===== src/rtl/axis_fifo_lvl.sv =====
// axis_fifo_lvl: synchronous AXI-stream FIFO with a registered
// first-word-fall-through output, tlast sideband, occupancy count and
// programmable almost-full / almost-empty flags.
//
// Capacity is FIFO_DEPTH words in total: FIFO_DEPTH-1 in the memory plus one
// in the output register. A word written into an empty FIFO bypasses the
// memory and is presented on the very next cycle.
//
// Optional build macro AXIS_FIFO_PKT_MODE_EN: output is withheld until at
// least one complete frame (a word carrying tlast) is stored. A FIFO filled
// to capacity without any tlast releases its contents anyway, and keeps
// releasing until that oversize frame's tlast is read, so a frame larger
// than the FIFO cannot deadlock the stream.
//
// ena low freezes every register; s_axis_tready and m_axis_tvalid are forced
// low for that cycle and m_axis_tvalid returns with the same word once ena
// rises again.

module axis_fifo_lvl #(
  parameter int DATA_WIDTH   = 8,
  parameter int FIFO_DEPTH   = 16,
  parameter int AFULL_LEVEL  = 12,
  parameter int AEMPTY_LEVEL = 2,
  localparam int LW          = $clog2(FIFO_DEPTH) + 1
) (
  input  logic                  clk,
  input  logic                  rst,
  input  logic                  ena,
  input  logic                  s_axis_tvalid,
  output logic                  s_axis_tready,
  input  logic [DATA_WIDTH-1:0] s_axis_tdata,
  input  logic                  s_axis_tlast,
  output logic                  m_axis_tvalid,
  input  logic                  m_axis_tready,
  output logic [DATA_WIDTH-1:0] m_axis_tdata,
  output logic                  m_axis_tlast,
  output logic [LW-1:0]         fill_level,
  output logic                  almost_full,
  output logic                  almost_empty
);

  localparam int MEM_DEPTH = FIFO_DEPTH - 1;
  localparam int PW        = (MEM_DEPTH > 1) ? $clog2(MEM_DEPTH) : 1;
  localparam int EW        = DATA_WIDTH + 1;

  localparam logic [LW-1:0] LVL_FULL   = LW'(FIFO_DEPTH);
  localparam logic [LW-1:0] LVL_AFULL  = LW'(AFULL_LEVEL);
  localparam logic [LW-1:0] LVL_AEMPTY = LW'(AEMPTY_LEVEL);
  localparam logic [PW-1:0] PTR_LAST   = PW'(MEM_DEPTH - 1);

  // {tlast, tdata} storage behind the output register
  logic [EW-1:0] mem [MEM_DEPTH];

  logic [PW-1:0] wr_ptr;
  logic [PW-1:0] rd_ptr;
  logic          out_full;     // output register holds an undelivered word
  logic [LW-1:0] mem_count;    // words held in memory only
  logic [LW-1:0] fill_next;

  logic wr_en;
  logic rd_en;
  logic out_free;
  logic mem_empty;
  logic bypass;
  logic mem_wr;
  logic mem_rd;
  logic out_load;
  logic release_ok;            // output may be presented downstream

  // Pointer advance with wrap at the last memory entry, any depth.
  function automatic logic [PW-1:0] ptr_inc(input logic [PW-1:0] p);
    return (p == PTR_LAST) ? '0 : p + PW'(1);
  endfunction

`ifdef AXIS_FIFO_PKT_MODE_EN
  logic [LW-1:0] frame_count;      // tlast-terminated frames currently stored
  logic          oversize_release; // full without tlast: let the frame drain

  assign release_ok = (frame_count != '0) | oversize_release |
                      (fill_level == LVL_FULL);
`else
  assign release_ok = 1'b1;
`endif

  // A word in the output register is always older than anything in memory,
  // and the output register is refilled before memory can hold data, so the
  // memory share of the level is simply the level minus that register.
  assign mem_count = fill_level - {{(LW-1){1'b0}}, out_full};
  assign mem_empty = (mem_count == '0);

  assign s_axis_tready = ena & ~rst & (fill_level < LVL_FULL);
  assign m_axis_tvalid = ena & ~rst & out_full & release_ok;

  assign wr_en    = s_axis_tvalid & s_axis_tready;
  assign rd_en    = m_axis_tvalid & m_axis_tready;
  assign out_free = ena & (~out_full | rd_en);
  assign bypass   = wr_en & mem_empty & out_free;
  assign mem_wr   = wr_en & ~bypass;
  assign mem_rd   = out_free & ~mem_empty;
  assign out_load = mem_rd | bypass;

  // Next occupancy: +1 on write only, -1 on read only, else unchanged.
  always_comb begin
    fill_next = fill_level;
    case ({wr_en, rd_en})
      2'b10:   fill_next = fill_level + LW'(1);
      2'b01:   fill_next = fill_level - LW'(1);
      default: fill_next = fill_level;
    endcase
  end

  // Memory write port; contents need no reset.
  always_ff @(posedge clk) begin
    if (mem_wr) begin
      mem[wr_ptr] <= {s_axis_tlast, s_axis_tdata};
    end
  end

  // Read and write pointers into the memory.
  always_ff @(posedge clk) begin
    if (rst) begin
      wr_ptr <= '0;
      rd_ptr <= '0;
    end else if (ena) begin
      if (mem_wr) begin
        wr_ptr <= ptr_inc(wr_ptr);
      end
      if (mem_rd) begin
        rd_ptr <= ptr_inc(rd_ptr);
      end
    end
  end

  // Output register: refilled from memory, or straight from the input when
  // memory is empty, whenever it is empty or being read.
  always_ff @(posedge clk) begin
    if (rst) begin
      out_full     <= 1'b0;
      m_axis_tdata <= '0;
      m_axis_tlast <= 1'b0;
    end else if (ena) begin
      if (out_load) begin
        out_full <= 1'b1;
        {m_axis_tlast, m_axis_tdata} <= mem_rd ? mem[rd_ptr]
                                               : {s_axis_tlast, s_axis_tdata};
      end else if (rd_en) begin
        out_full <= 1'b0;
      end
    end
  end

  // Occupancy and level flags, all derived from the same next value so they
  // change on the same edge.
  always_ff @(posedge clk) begin
    if (rst) begin
      fill_level   <= '0;
      almost_full  <= 1'b0;
      almost_empty <= 1'b1;
    end else if (ena) begin
      fill_level   <= fill_next;
      almost_full  <= (fill_next >= LVL_AFULL);
      almost_empty <= (fill_next <= LVL_AEMPTY);
    end
  end

`ifdef AXIS_FIFO_PKT_MODE_EN
  // Stored-frame count and the oversize-frame release latch.
  always_ff @(posedge clk) begin
    if (rst) begin
      frame_count      <= '0;
      oversize_release <= 1'b0;
    end else if (ena) begin
      case ({wr_en & s_axis_tlast, rd_en & m_axis_tlast})
        2'b10:   frame_count <= frame_count + LW'(1);
        2'b01:   frame_count <= frame_count - LW'(1);
        default: frame_count <= frame_count;
      endcase
      if (rd_en & m_axis_tlast) begin
        oversize_release <= 1'b0;
      end else if (fill_level == LVL_FULL) begin
        oversize_release <= 1'b1;
      end
    end
  end
`endif

endmodule


===== config.mk =====
export PLATFORM = asap7
export DESIGN_NAME = axis_fifo_lvl
export DESIGN_NICKNAME = d
export VERILOG_FILES = /design/src/rtl/axis_fifo_lvl.sv
export SDC_FILE = /design/constraint.sdc
export NUM_CORES = 1
export LEC_CHECK = 0
export ABC_AREA = 1
export BUFFER_PORTS_ARGS = -buffer_cell BUFx2_ASAP7_75t_R
export CAP_MARGIN = 30
export CORE_UTILIZATION = 27
export CORNER = WC
export CTS_CLUSTER_DIAMETER = 5
export DETAILED_ROUTE_END_ITERATION = 10
export PLACE_DENSITY = 0.45
export SLEW_MARGIN = 10
export SYNTH_ARGS = -nofsm -noshare
export SYNTH_HDL_FRONTEND = slang
export SYNTH_SLANG_ARGS = --single-unit

===== constraint.sdc =====
# times in ps, capacitances in fF
create_clock -name clk -period 725 [get_ports clk]
set_clock_uncertainty 20 [all_clocks]
set_input_delay 108.75 -clock clk [delete_from_list [all_inputs] [get_ports clk]]
set_output_delay 108.75 -clock clk [all_outputs]
set_load 10 [all_outputs]

After elaboration in Yosys (flattened, before gate mapping)
Memory sizes are Yosys's and may differ from the RTL's. A register that Yosys moved wholly into a read port is not among the register bits.
Cells that the tools add are included.
Widths: inputs -> output; s select.
{"block": "word_totals", "regBits": 25, "ram_bits": 135, "inputBits": 14, "out_inout_bits": 18, "wordCells": 53, "memories": 1}
{"memory": "mem", "words": 15, "word_bits": 9, "rd": 1, "rd_ports_with_merged_regs": 1, "write_ports": 1, "line_no": "52", "source": "logic [EW-1:0] mem [MEM_DEPTH];"}
{"block": "classes", "add_sub_neg": 5, "n_lt_le_gt_ge": 3, "eq_ne": 4, "n_mux": 10, "bitwise": 16, "reduce_logical": 6}
{"cell": "$mux 4", "count": 4}
{"cell": "$and 1x1->1", "count": 10}
{"cell": "$pmux 5 s2", "count": 1}
{"cell": "$mux 9", "count": 1}
{"cell": "$add 4x1->4 const B", "count": 2}
{"cell": "$eq 4x4->1 const B", "count": 2}
{"cell": "$reduce_and 2->1", "count": 4}
{"cell": "$add 5x1->5 const B", "count": 1}
{"cell": "$ge 5x4->1 const B", "count": 1}
{"cell": "$le 5x2->1 const B", "count": 1}
{"cell": "$logic_not 5->1", "count": 1}
{"cell": "$lt 5x5->1 const B", "count": 1}
{"cell": "$sub 5x1->5", "count": 1}
{"cell": "$sub 5x1->5 const B", "count": 1}
{"cell": "$mux 1", "count": 4}
{"cell": "$not 1->1", "count": 4}
{"cell": "$eq 2x1->1 const B", "count": 1}
{"cell": "$eq 2x2->1 const B", "count": 1}
{"cell": "$or 1x1->1", "count": 2}
{"cell": "$reduce_bool 2->1", "count": 1}

Longest topological paths before layout
Gate-level depths: netlist of the first run.
{"block": "logic_depth", "word_depth": 11, "ltp_mapped": 14, "mapped_depth_nobuf": 13}

Worst setup path after synthesis of the first run
No wires, ideal clock.
{"block": "synth_timing", "path_kind": "input to register", "from": "input rst", "to": "register almost_empty", "arrival_time_ps": 571.3, "path_slack_ps": 103.7, "path_stages": 14, "path_buffers": 1, "path_cell_list": "BUFx6f > INVx3 > NAND3x1 > NOR2x1 > NOR2x1 > FAx1 > INVx1 > AND3x1 > AO21x1 > NAND2x1 > XOR2x2 > INVx1 > OAI21x1 > OAI21x1"}
{"block": "synth_between", "elab_chain_cells": 7, "elab_cells_between_ends": 10, "classes_between": "order compare: 1; eq/ne: 2; mux: 1; bitwise: 6"}
{"item": "start, declared", "line_no": "27", "source": "input logic rst,"}
{"item": "$not 1->1", "line_no": "91, 92"}
{"item": "$and 1x1->1", "line_no": "91, 92"}
{"item": "$and 1x1->1 (on tied branches)", "line_no": "92, 91"}
{"item": "$and 1x1->1 (on tied branches)", "line_no": "95, 94"}
{"item": "$eq 2x1->1 / $eq 2x2->1 (equally long branches)", "line_no": "105", "source": "case ({wr_en, rd_en})"}
{"item": "$pmux 5 s2", "line_no": "105"}
{"item": "$le 5x2->1", "line_no": "162", "source": "almost_empty <= (fill_next <= LVL_AEMPTY);"}
{"item": "end signal, assigned", "line_no": "162"}
{"item": "end, declared", "line_no": "39", "source": "output logic almost_empty"}
Parallel ways exist; a longest one is shown, timed or not.
A chain may end at the register's enable or synchronous reset.

Worst setup path after layout of the first run
{"block": "layout_timing", "from": "register out_full", "to": "memory mem[1][0] (netlist bit)"}
{"block": "layout_between", "elab_chain_cells": 9, "elab_cells_between_ends": 13, "classes_between": "add/sub: 1; mux: 2; bitwise: 9; reduce/logical: 1"}
{"item": "start, declared", "line_no": "56", "source": "logic out_full;"}
{"item": "start signal, assigned", "line_no": "138", "source": "out_full <= 1'b0;"}
{"item": "start signal, assigned", "line_no": "143", "source": "out_full <= 1'b1;"}
{"item": "start signal, assigned", "line_no": "147", "source": "out_full <= 1'b0;"}
{"item": "branches (longest 4 deep; another with $sub 5x1->5)"}
{"item": "$and 1x1->1 (*)", "line_no": "97", "source": "assign bypass = wr_en & mem_empty & out_free;"}
{"item": "$not 1->1 (*)", "line_no": "98", "source": "assign mem_wr = wr_en & ~bypass;"}
{"item": "$and 1x1->1 (*)", "line_no": "98"}
{"item": "$mux 1 (*)", "line_no": "114", "source": "if (mem_wr) begin"}
{"item": "$mux 1 (implied by the code) (*)", "line_no": "115", "source": "mem[wr_ptr] <= {s_axis_tlast, s_axis_tdata};"}
{"item": "end, declared", "line_no": "52"}
Mark *: on every way between the ends.

==> metrics.md, run 1 <==
| Metric | Value |
|---|---|
| Setup TNS | `0 ps` |
| DRT antenna net count | `0` |
| Combinational Power Share | `16.0%` |
| Yosys warns | `1` |
| Number of distinct library cells after synthesis | `31` |
| Syn_nets | `1080` |
| P_leak | `between 1.5 and 2 µW` |
| FF-to-FF End | `mem[1][0]` |
| Core Util, Final | `29.0%` |
| Slew Limit Fails | `0` |
| Filler cell count | `2214` |
| Avg WL per Cell | `2.39 µm` |
| DRT iter0 DRCs | `233` |
| Die Width | `~25 µm` |
| Final Net Count | `1053` |
| Post-synth design cell area | `137 µm²` |
| WL M2 | `around 1.3 mm` |
| Fmax | `1630 MHz` |
| Layout Area Growth over Synthesis | `6.61%` |
| R2r setup slk | `110 ps` |
| Vias per cell | `between 7 and 8` |
| WL final | `a little under 3 mm` |
| GP Congestion | `between 0.5 and 0.6` |
| Top cells by area, synth | `DFFHQNx1 35%, AO21x1 16%, NAND3x1 14%, NAND2x1 9.9%, BUFx2 3.9%` |
| DP Wirelength | `about 1.7 mm` |
| PD cells | `between 4000 and 5000 nW/µm²` |
| CTS Buffer Depth | `2` |
| CP startpoint kind | `register` |
| Period minus WS final | `roughly 610 ps` |
| Number of global-route vias before repair | `8000` |
| Depth of the most critical reg-to-reg path | `9` |
| Int Pwr | `between 400 and 500 µW` |
| Setup-failing EPs final | `0` |
| Die Ht | `24.5 µm` |
| Synth Flop Type | `DFFHQNx1` |
| Worst Path Buf+Inv | `2` |
| Register bit total from synthesis | `approximately 160` |
| Core area | `503 µm²` |
| Starting Density | `27.2%` |
| CTS tree | `built` |
| PortBufs | `31` |
| Type of the worst setup path | `reg -> reg` |
| Critical path fanouts, max | `33` |
| Slowest CP cell | `AO21x1` |
| CTS Root Cell | `BUFx8` |
| Synthesized area per cell | `roughly 0.13 µm²` |
| Clock transition at path regs | `approximately 19 ps` |
| H-Tree Depth | `4` |
| WL M3 | `1.43 mm` |
| Final Hold Viols | `0` |
| Largest net degree at the start of global routing | `73` |
| Final Power | `roughly 600 µW` |
| Worst setup EP type | `register` |
| Worst-Skew Late Latency | `115 ps` |
| Reg2reg start | `out_full` |
| Worst Setup SP | `out_full` |
| Residual DRC | `0` |
| Clk sinks | `164` |
| M4 wire len | `~120 µm` |
| Worst path cell trace | `INVx1 -> NAND3x2 -> AND2x4 -> NOR2x1 -> AO21x1 -> NOR2x2 -> BUFx6f -> AO21x1 -> NAND2x1` |
| Gr usage total | `under 10%` |
| Die area | `601 µm²` |
| Slew headroom | `between 20 and 25%` |
| Sw Ratio | `25.4%` |
| Drt first pass iters | `3` |
| Mapped Cells | `1065` |
| Final Cycle Share | `84.8%` |
| Top delay family on crit path | `simple AND/OR/NAND/NOR gates` |
| Total global routing overflow | `0` |
| Outcome | `complete, no violations` |
| Post-CTS Setup Inserts | `0` |
| Post-synthesis sequential area ratio | `between 30% and 40%` |
| Top cell type's share of synthesized area | `34.9%` |
| Ports | `32` |
| Worst IR Drop VDD | `2170 µV` |
| First-pass GRT wire length | `between 4 and 5 mm` |
| Placement row count | `83` |
| WP data required | `793 ps` |
| Sequential share of power | `39.6%` |
| Post-synth ARST share | `0%` |
| Cts hold-fix bufs | `0` |
| Clock power frac | `44.4%` |
| Crit path capture | `mem[1][0]` |
| TritonCTS Buffers | `17` |
| Slowest stage delay, CP | `roughly 93 ps` |
| NetSw | `153 µW` |
| CP most frequent cell | `AO21x1` |
| Cell taking the most area after synthesis | `DFFHQNx1` |
| Unrepaired setup endpoints after global routing | `false` |
| Post-CTS resize count | `0` |
| Levels on crit path | `9` |
| Max-capacitance violation count | `0` |
| Worst-Margin Slew | `~250 ps` |
| Hold crit path type | `in -> reg` |
| N_diodes | `0` |
| Critical path data arrival time | `682 ps` |
| Fraction of layout cells with a size suffix above 1 | `14.0%` |
| Detailed-route via count | `~8700` |
==> worst min path at each step <==
stage | from | to | cells after the start
2_1_floorplan | mem[11][1] | mem[11][1] | 2
3_3_place_gp | mem[7][8] | mem[7][8] | 2
3_5_place_dp | mem[7][3] | mem[7][3] | 2
4_1_cts | rst | fill_level[3] | 2
5_1_grt | rst | fill_level[3] | 2
6_report | rst | fill_level[3] | 2
==> flip-flops by register name (all words and copies together) (netlist names), named ones only <==
| register | cells |
|---|---|
| almost_empty | 1 |
| m_axis_tdata | 8 |
| mem | 135 |
| wr_ptr | 4 |
| m_axis_tlast | 1 |
| fill_level | 5 |
| out_full | 1 |
| almost_full | 1 |
| rd_ptr | 4 |
==> cell usage in the layout (no fill, tap or decap), types with 11 or more instances in the layout <==
master / n
DFFHQNx1: 162
OAI21x1: 36
NAND3x1: 116
AO21x1: 245
OR3x1: 11
AOI21x1: 36
BUFx16f: 16
NAND2x1: 155
AND3x1: 22
OA21x2: 27
BUFx2: 45
INVx1: 60
NOR2x1: 46
==> synthesized netlist by cell type, types with 11 or more instances <==
master	count
AO21x1	245
DFFHQNx1	164
NAND2x1	155
NAND3x1	116
BUFx2	74
INVx1	62
NOR2x1	46
AOI21x1	36
OAI21x1	36
OA21x2	27
AND3x1	22
BUFx3	15
OR3x1	11
==> stage by stage <==
step | worst slack (ps) | instance area (µm²) | std cells | hold WS, ps
finish | 110 | 146 | 1216 | 9.48
global route | 87.6 | 146 | 1216 | 7.47
CTS | 112 | 146 | 1216 | 3.56
detailed placement | 50.2 | 138 | 1185 | 70.5
global placement | 55.4 | 138 | 1185 | 70.3
floorplan | 104 | 137 | 1065 | 68.3
==> power by group through the flow <==
stage	Combinational, µW	Clock (µW)	Sequential [µW]
global placement	97.4	0	245
floorplan	87.0	0	244
global route	102	278	239
detailed placement	97.6	0	245
finish	96.6	267	238
CTS	97.8	272	238
==> area by class of cell <==
class                   instances  area [µm²]  share of cell area (%)
clock buffers                  28        7.64                    5.23
clock inverters                 3       0.248                   0.170
inverters                      64        2.93                    2.01
multi-input cells             735        77.7                    53.3
flip-flops and latches        164        47.9                    32.8
well taps                     166        4.84                    3.32
repair buffers                 56        4.74                    3.25
==> logic make-up after synthesis <==
| family | Yosys count | share of synthesized area, % |
|---|---|---|
| and+or+nand+nor | 376 | 31.3 |
| AOI/OAI and AO/OA | 353 | 24.8 |
| buffers and inverters | 166 | 8.30 |
| DFF | 164 | 34.9 |
| xor gates and xnor gates | 5 | 0.586 |
| adders and majority gates | 1 | 0.149 |
==> routing by layer <==
metal  up-vias  track usage [%]  share of wire [%]
M3         215             11.8                 49
M7           -                0                  0
M5           0             1.07                1.3
M1        3509                -                  -
M2        4902             14.2                 45
M4          30             1.46                4.0
M6           0                0                  0
==> worst reg2reg max path: stages (launching register included) <==
cell      delay (ps)
DFFHQNx1          84
INVx1             52
NAND3x2           42
AND2x4            40
NOR2x1            18
AO21x1            94
NOR2x2            81
BUFx6f            70
AO21x1            70
NAND2x1           17
(Power assumes the default switching activity.)
==> run 2: changes to the inputs <==
Clock period 725 ps to 600 ps, I/O delays scaled along.
==> run 2 against run 1 <==
Against the previous run:
- sequential share of layout area down 0.069 points
- cell count up 1.4%
- wire length up 2.7%
- hold slack worse by 0.20 ps
- first-iteration DRC count down 50%
- fmax rose by 12%
- power increased by 14%
- sequential power is 21% higher
- setup slack worse by 59 ps
- largest cell class unchanged
- highest routed layer unchanged
==> metrics.md, run 2 (synthesis results as in run 1) <==
| Metric | Value |
|---|---|
| Ports | `32 (unchanged)` |
| PortBufs | `31 (unchanged)` |
| Number of global-route vias before repair | `8289 (was 8000)` |
| Hold EP | `almost_full (was fill_level[3])` |
| Combinational Power Share | `17.1% (was 16.0%)` |
| GP Congestion | `0.525 (was 0.522)` |
| Cts hold-fix bufs | `0 (unchanged)` |
| Fin area | `146 µm² (about the same)` |
| Depth of the most critical reg-to-reg path | `9 (unchanged)` |
| Max-capacitance violation count | `0 (unchanged)` |
| M4 wire len | `127 µm (was 116 µm)` |
| DP Wirelength | `1.84 mm (was 1.72 mm)` |
| NetSw | `183 µW (was 153 µW)` |
| Most frequent cells in the layout | `245 x AO21x1, 162 x DFFHQNx1, 155 x NAND2x1 (unchanged)` |
| WL M3 | `1.46 mm (was 1.43 mm)` |
| Die Ht | `24.5 µm (unchanged)` |
| First-pass GRT wire length | `4.60 mm (was 4.46 mm)` |
| Final Net Count | `1069 (was 1053)` |
| Post-CTS resize count | `0 (unchanged)` |
| Worst IR Drop VDD | `2490 µV (was 2170 µV)` |
| DP Area | `140 µm² (was 138 µm²)` |
| Drt first pass iters | `5 (was 3)` |
| Clock transition at path regs | `18 ps (was 19 ps)` |
| Worst setup EP type | `register (unchanged)` |
| Layout Area Growth over Synthesis | `6.84% (was 6.61%)` |
| Top flop regs | `mem x135, m_axis_tdata x8, fill_level x5 (unchanged)` |
| Hold Startpoint | `ena (was rst)` |
| Critical path fanouts, max | `24 (was 33)` |
| Fin worst setup slack | `51.6 ps (was 110 ps)` |
| TritonCTS Buffers | `17 (unchanged)` |
| Total global routing overflow | `0 (unchanged)` |
| Detailed-route via count | `8858 (was 8656)` |
| Uppermost layer routed | `M5 (unchanged)` |
| CTS Buffer Depth | `2 (unchanged)` |
| Critical path data arrival time | `619 ps (was 682 ps)` |
| Residual DRC | `0 (unchanged)` |
| Vias per cell | `7.18 (was 7.12)` |
| Final Power | `688 µW (was 602 µW)` |
| WP data required | `670 ps (was 793 ps)` |
| Placed Cells | `1201 (was 1185)` |
| P_leak | `1.81 µW (was 1.79 µW)` |
| H-Tree Depth | `4 (unchanged)` |
| Starting Density | `27.2% (unchanged)` |
| Hold Path Cell Cnt | `3 (was 2)` |
| N_diodes | `0 (unchanged)` |
| Period minus WS final | `548 ps (was 615 ps)` |
| Slew Limit Fails | `0 (unchanged)` |
| R2r setup slk | `52 ps (was 110 ps)` |
| Worst-Margin Slew | `217 ps (was 248 ps)` |
| Worst-Skew Late Latency | `116 ps (was 115 ps)` |
| Setup-failing EPs final | `0 (unchanged)` |
| WL M2 | `1.36 mm (was 1.32 mm)` |
| Clk sinks | `164 (unchanged)` |
| Slew headroom | `32.2% (was 22.4%)` |
| CTS tree | `built (unchanged)` |
| DRT antenna net count | `0 (unchanged)` |
| Hold crit path type | `in -> reg (unchanged)` |
| Final Hold Viols | `0 (unchanged)` |
| Largest net degree at the start of global routing | `58 (was 73)` |
| Core area | `503 µm² (unchanged)` |
| Largest reg by FF count | `mem (unchanged)` |
| CTS Root Cell | `BUFx8 (unchanged)` |
| Non-filler instance count after layout | `1233 (was 1216)` |
| PD cells | `4700 nW/µm² (was 4130 nW/µm²)` |
| Post-CTS Setup Inserts | `0 (unchanged)` |
| Unrepaired setup endpoints after global routing | `false (unchanged)` |
| Die Width | `24.5 µm (unchanged)` |
| Fmax | `1820 MHz (was 1630 MHz)` |
| Outcome | `complete, no violations (unchanged)` |
| CP startpoint kind | `register (unchanged)` |
| Placement row count | `83 (unchanged)` |
| Die area | `601 µm² (unchanged)` |
| Most common cell after layout, fill and taps aside | `AO21x1 (unchanged)` |
| Avg WL per Cell | `2.42 µm (was 2.39 µm)` |
| Sequential share of power | `41.9% (was 39.6%)` |
| Int Pwr | `503 µW (was 447 µW)` |
| Final Cycle Share | `91.4% (was 84.8%)` |
| FF-to-FF End | `mem[13][4] (was mem[1][0])` |
| Reg2reg start | `out_full (unchanged)` |
| Max reg flops | `135 (unchanged)` |
| Gr usage total | `6.08% (was 5.87%)` |
| Place WS | `-2.33 ps (was 50.2 ps)` |
| Type of the worst setup path | `reg -> reg (unchanged)` |
| DRT iter0 DRCs | `116 (was 233)` |
| Fraction of layout cells with a size suffix above 1 | `15.5% (was 14.0%)` |
| WL final | `2.98 mm (was 2.90 mm)` |
| Sw Ratio | `26.7% (was 25.4%)` |
| Clock power frac | `41.0% (was 44.4%)` |
[run 2: cell count changes in the layout (fill, tap and decap cells not counted)]
cell and change:
BUFx3 +6, BUFx4f +4, BUFx5 -2, BUFx2 +11
NOR2x1 -1, NOR2x2 +1, INVx5 -1, INVx3 +1
BUFx10 -2, BUFx6f +3, BUFx24 -3
[run 2: cell type report]
class,count,area [µm²]
Fill cell,2230,357
Tap cell,166,4.84
Clock buffer,29,6.53
Multi-Input combinational cell,735,77.8
Clock inverter,3,0.219
Sequential cell,164,47.9
Timing Repair Buffer,72,6.12
Inverter,64,2.93
[run 2: power groups by stage]
| stage | Clock [µW] | Combinational [µW] | Sequential, µW |
|---|---|---|---|
| floorplan | 0 | 105 | 294 |
| global placement | 0 | 119 | 296 |
| detailed placement | 0 | 119 | 296 |
| CTS | 286 | 119 | 288 |
| global route | 295 | 124 | 289 |
| finish | 282 | 118 | 288 |
[run 2: through the flow]
step | hold slack [ps] | util, % | setup TNS (ps)
global route | 6.85 | 29.1 | 0
floorplan | 68.3 | - | 0
CTS | 3.56 | 29.1 | 0
global placement | 70.2 | 27.7 | 0
detailed placement | 70.5 | 27.7 | -3.86
finish | 9.28 | 29.1 | 0
[run 2: how the worst max path moves through the flow]
stage | startpoint | endpoint | cells past startpoint
floorplan | ena | almost_empty | 14
global placement | ena | mem[13][4] | 11
detailed placement | ena | mem[13][4] | 11
CTS | out_full | mem[13][4] | 9
global route | out_full | mem[13][6] | 9
finish | out_full | mem[13][4] | 9
[run 2: per-layer routing]
metal	GRT usage (%)	vias up
M2	14.7	5078
M4	1.60	26
M1	-	3542
M5	1.03	0
M7	0	-
M3	12.2	212
M6	0	0
[run 2: critical path, stage by stage (launching register included)]
cell and delay (ps):
DFFHQNx1 83, INVx1 50, NAND3x2 29, AND2x4 34
NOR2x1 17, AO21x1 80, NOR2x2 45, BUFx3 73
AND3x4 63, NOR2x1 16
==> run 3: changes to the inputs <==
Settings changed: CTS_BUF_LIST set to BUFx16f_ASAP7_75t_R.
==> run 3 against run 2 <==
Against the previous run:
- wire length shrank 0.23%
- setup slack gained 2.2 ps
- via count shrank 0.47%
- sequential share of layout area grew 0.10 points
- critical path depth is the same
- critical endpoint unchanged
- largest cell class unchanged
==> metrics.md, run 3 (synthesis results as in run 1) <==
| Metric | Value |
|---|---|
| Drt first pass iters | `3 (was 5)` |
| GP Congestion | `0.525 (unchanged)` |
| Post-CTS Setup Inserts | `0 (unchanged)` |
| Place WS | `-2.33 ps (unchanged)` |
| Post-CTS resize count | `0 (unchanged)` |
| Die area | `601 µm² (unchanged)` |
| Final Net Count | `1069 (unchanged)` |
| Residual DRC | `0 (unchanged)` |
| Critical path fanouts, max | `24 (unchanged)` |
| Hold Startpoint | `ena (unchanged)` |
| Largest reg by FF count | `mem (unchanged)` |
| Starting Density | `27.2% (unchanged)` |
| Top flop regs | `mem x135, m_axis_tdata x8, fill_level x5 (unchanged)` |
| CP most frequent cell | `NOR2x1 (unchanged)` |
| Vias per cell | `7.15 (was 7.18)` |
| TritonCTS Buffers | `17 (unchanged)` |
| DP Area | `140 µm² (unchanged)` |
| WP data required | `642 ps (was 670 ps)` |
| Worst Setup SP | `out_full (unchanged)` |
| Worst-Skew Late Latency | `85 ps (was 116 ps)` |
| Clock transition at path regs | `16 ps (was 18 ps)` |
| Worst IR Drop VDD | `2420 µV (was 2490 µV)` |
| N_diodes | `0 (unchanged)` |
| Final Cycle Share | `91.0% (was 91.4%)` |
| Die Ht | `24.5 µm (unchanged)` |
| Detailed-route via count | `8816 (was 8858)` |
| Max-capacitance violation count | `0 (unchanged)` |
| PortBufs | `31 (unchanged)` |
| DP Wirelength | `1.84 mm (unchanged)` |
| Worst path cell trace | `INVx1 -> NAND3x2 -> AND2x4 -> NOR2x1 -> AO21x1 -> NOR2x2 -> BUFx3 -> AND3x4 -> NOR2x1 (unchanged)` |
| DRT iter0 DRCs | `116 (unchanged)` |
| H-Tree Depth | `4 (unchanged)` |
| Type of the worst setup path | `reg -> reg (unchanged)` |
| Total global routing overflow | `0 (unchanged)` |
| Number of global-route vias before repair | `8269 (was 8289)` |
| Period minus WS final | `546 ps (was 548 ps)` |
| Unrepaired setup endpoints after global routing | `false (unchanged)` |
| Critical path data arrival time | `588 ps (was 619 ps)` |
| Outcome | `complete, no violations (unchanged)` |
| Worst setup EP type | `register (unchanged)` |
| CTS Buffer Depth | `2 (unchanged)` |
| Core area | `503 µm² (unchanged)` |
| Slowest stage delay, CP | `82 ps (was 83 ps)` |
| Avg WL per Cell | `2.41 µm (was 2.42 µm)` |
| Cts hold-fix bufs | `0 (unchanged)` |
| Worst-Margin Slew | `215 ps (was 217 ps)` |
| Placement row count | `83 (unchanged)` |
| P_leak | `1.80 µW (was 1.81 µW)` |
| Gr usage total | `6.07% (was 6.08%)` |
| Slowest CP cell | `DFFHQNx1 (unchanged)` |
| CTS Root Cell | `BUFx16f (was BUFx8)` |
| Most frequent cells in the layout | `245 x AO21x1, 162 x DFFHQNx1, 155 x NAND2x1 (unchanged)` |
| Slew headroom | `32.9% (was 32.2%)` |
| Hold crit path type | `in -> reg (unchanged)` |
| DRT antenna net count | `0 (unchanged)` |
| Fin area | `146 µm² (about the same)` |
| Setup-failing EPs final | `0 (unchanged)` |
| CP startpoint kind | `register (unchanged)` |
| Final Hold Viols | `0 (unchanged)` |
| Die Width | `24.5 µm (unchanged)` |
| Fmax | `1830 MHz (was 1820 MHz)` |
| Slew Limit Fails | `0 (unchanged)` |
| Clk sinks | `164 (unchanged)` |
| WL final | `2.97 mm (was 2.98 mm)` |
| Most common cell after layout, fill and taps aside | `AO21x1 (unchanged)` |
| Final Power | `670 µW (was 688 µW)` |
| PD cells | `4590 nW/µm² (was 4700 nW/µm²)` |
| Filler cell count | `2227 (was 2230)` |
| Fraction of layout cells with a size suffix above 1 | `14.9% (was 15.5%)` |
| Fin worst setup slack | `53.8 ps (was 51.6 ps)` |
| Reg2reg start | `out_full (unchanged)` |
| First-pass GRT wire length | `4.59 mm (was 4.60 mm)` |
| Ports | `32 (unchanged)` |
| Largest net degree at the start of global routing | `58 (unchanged)` |
| CTS tree | `built (unchanged)` |
| Max reg flops | `135 (unchanged)` |
| Layout Area Growth over Synthesis | `6.50% (was 6.84%)` |
==> run 3: area by class of cell <==
type | count | area [µm²] | share of cell area [%]
clock buffers | 17 | 5.45 | 3.74
clock inverters | 15 | 0.831 | 0.570
inverters | 64 | 2.93 | 2.01
multi-input cells | 735 | 77.8 | 53.3
flip-flops and latches | 164 | 47.9 | 32.8
well taps | 166 | 4.84 | 3.32
repair buffers | 72 | 6.12 | 4.20
==> run 3: metal layers <==
metal  share of wire [%]  wire [µm]  GRT usage [%]  vias to the layer above
M7                     0          0              0                        -
M6                     0          0              0                        0
M5                   1.1         34           1.01                        0
M4                   4.3        129           1.58                       34
M3                    49       1440           12.1                      210
M2                    46       1370           14.8                     5030
M1                     -          -              -                     3542
==> run 3: worst max-delay path: cells and delay by family, from the launching register on <==
kind	cells	cell delay, ps
flops	1	82
compound gates	1	80
simple gates	6	203
buf+inv	2	123
==> run 3: report_power, final <==
group / internal [µW] / switching (µW)
Combinational: 47.6 / 69.1
Clock: 156 / 107
Sequential: 281 / 7.61
==> run 3: worst paths after layout <==
path / slack, ps / cells after the start / endpoint
hold reg to reg: 70 / 2 / mem[3][4]
setup / recovery: 54 / 9 / mem[13][4]
setup reg to reg: 54 / 9 / mem[13][4]
hold / removal: 39 / 3 / almost_full
==> run 3: per-stage QoR <==
step	TNS (ps)	utilization [%]	hold slack (ps)	instances
2_1_floorplan	0	-	68.3	1065
3_3_place_gp	0	27.7	70.2	1201
3_5_place_dp	-3.86	27.7	70.5	1201
4_1_cts	0	29.0	34.9	1233
5_1_grt	0	29.0	40.1	1233
6_report	0	29.0	39.2	1233
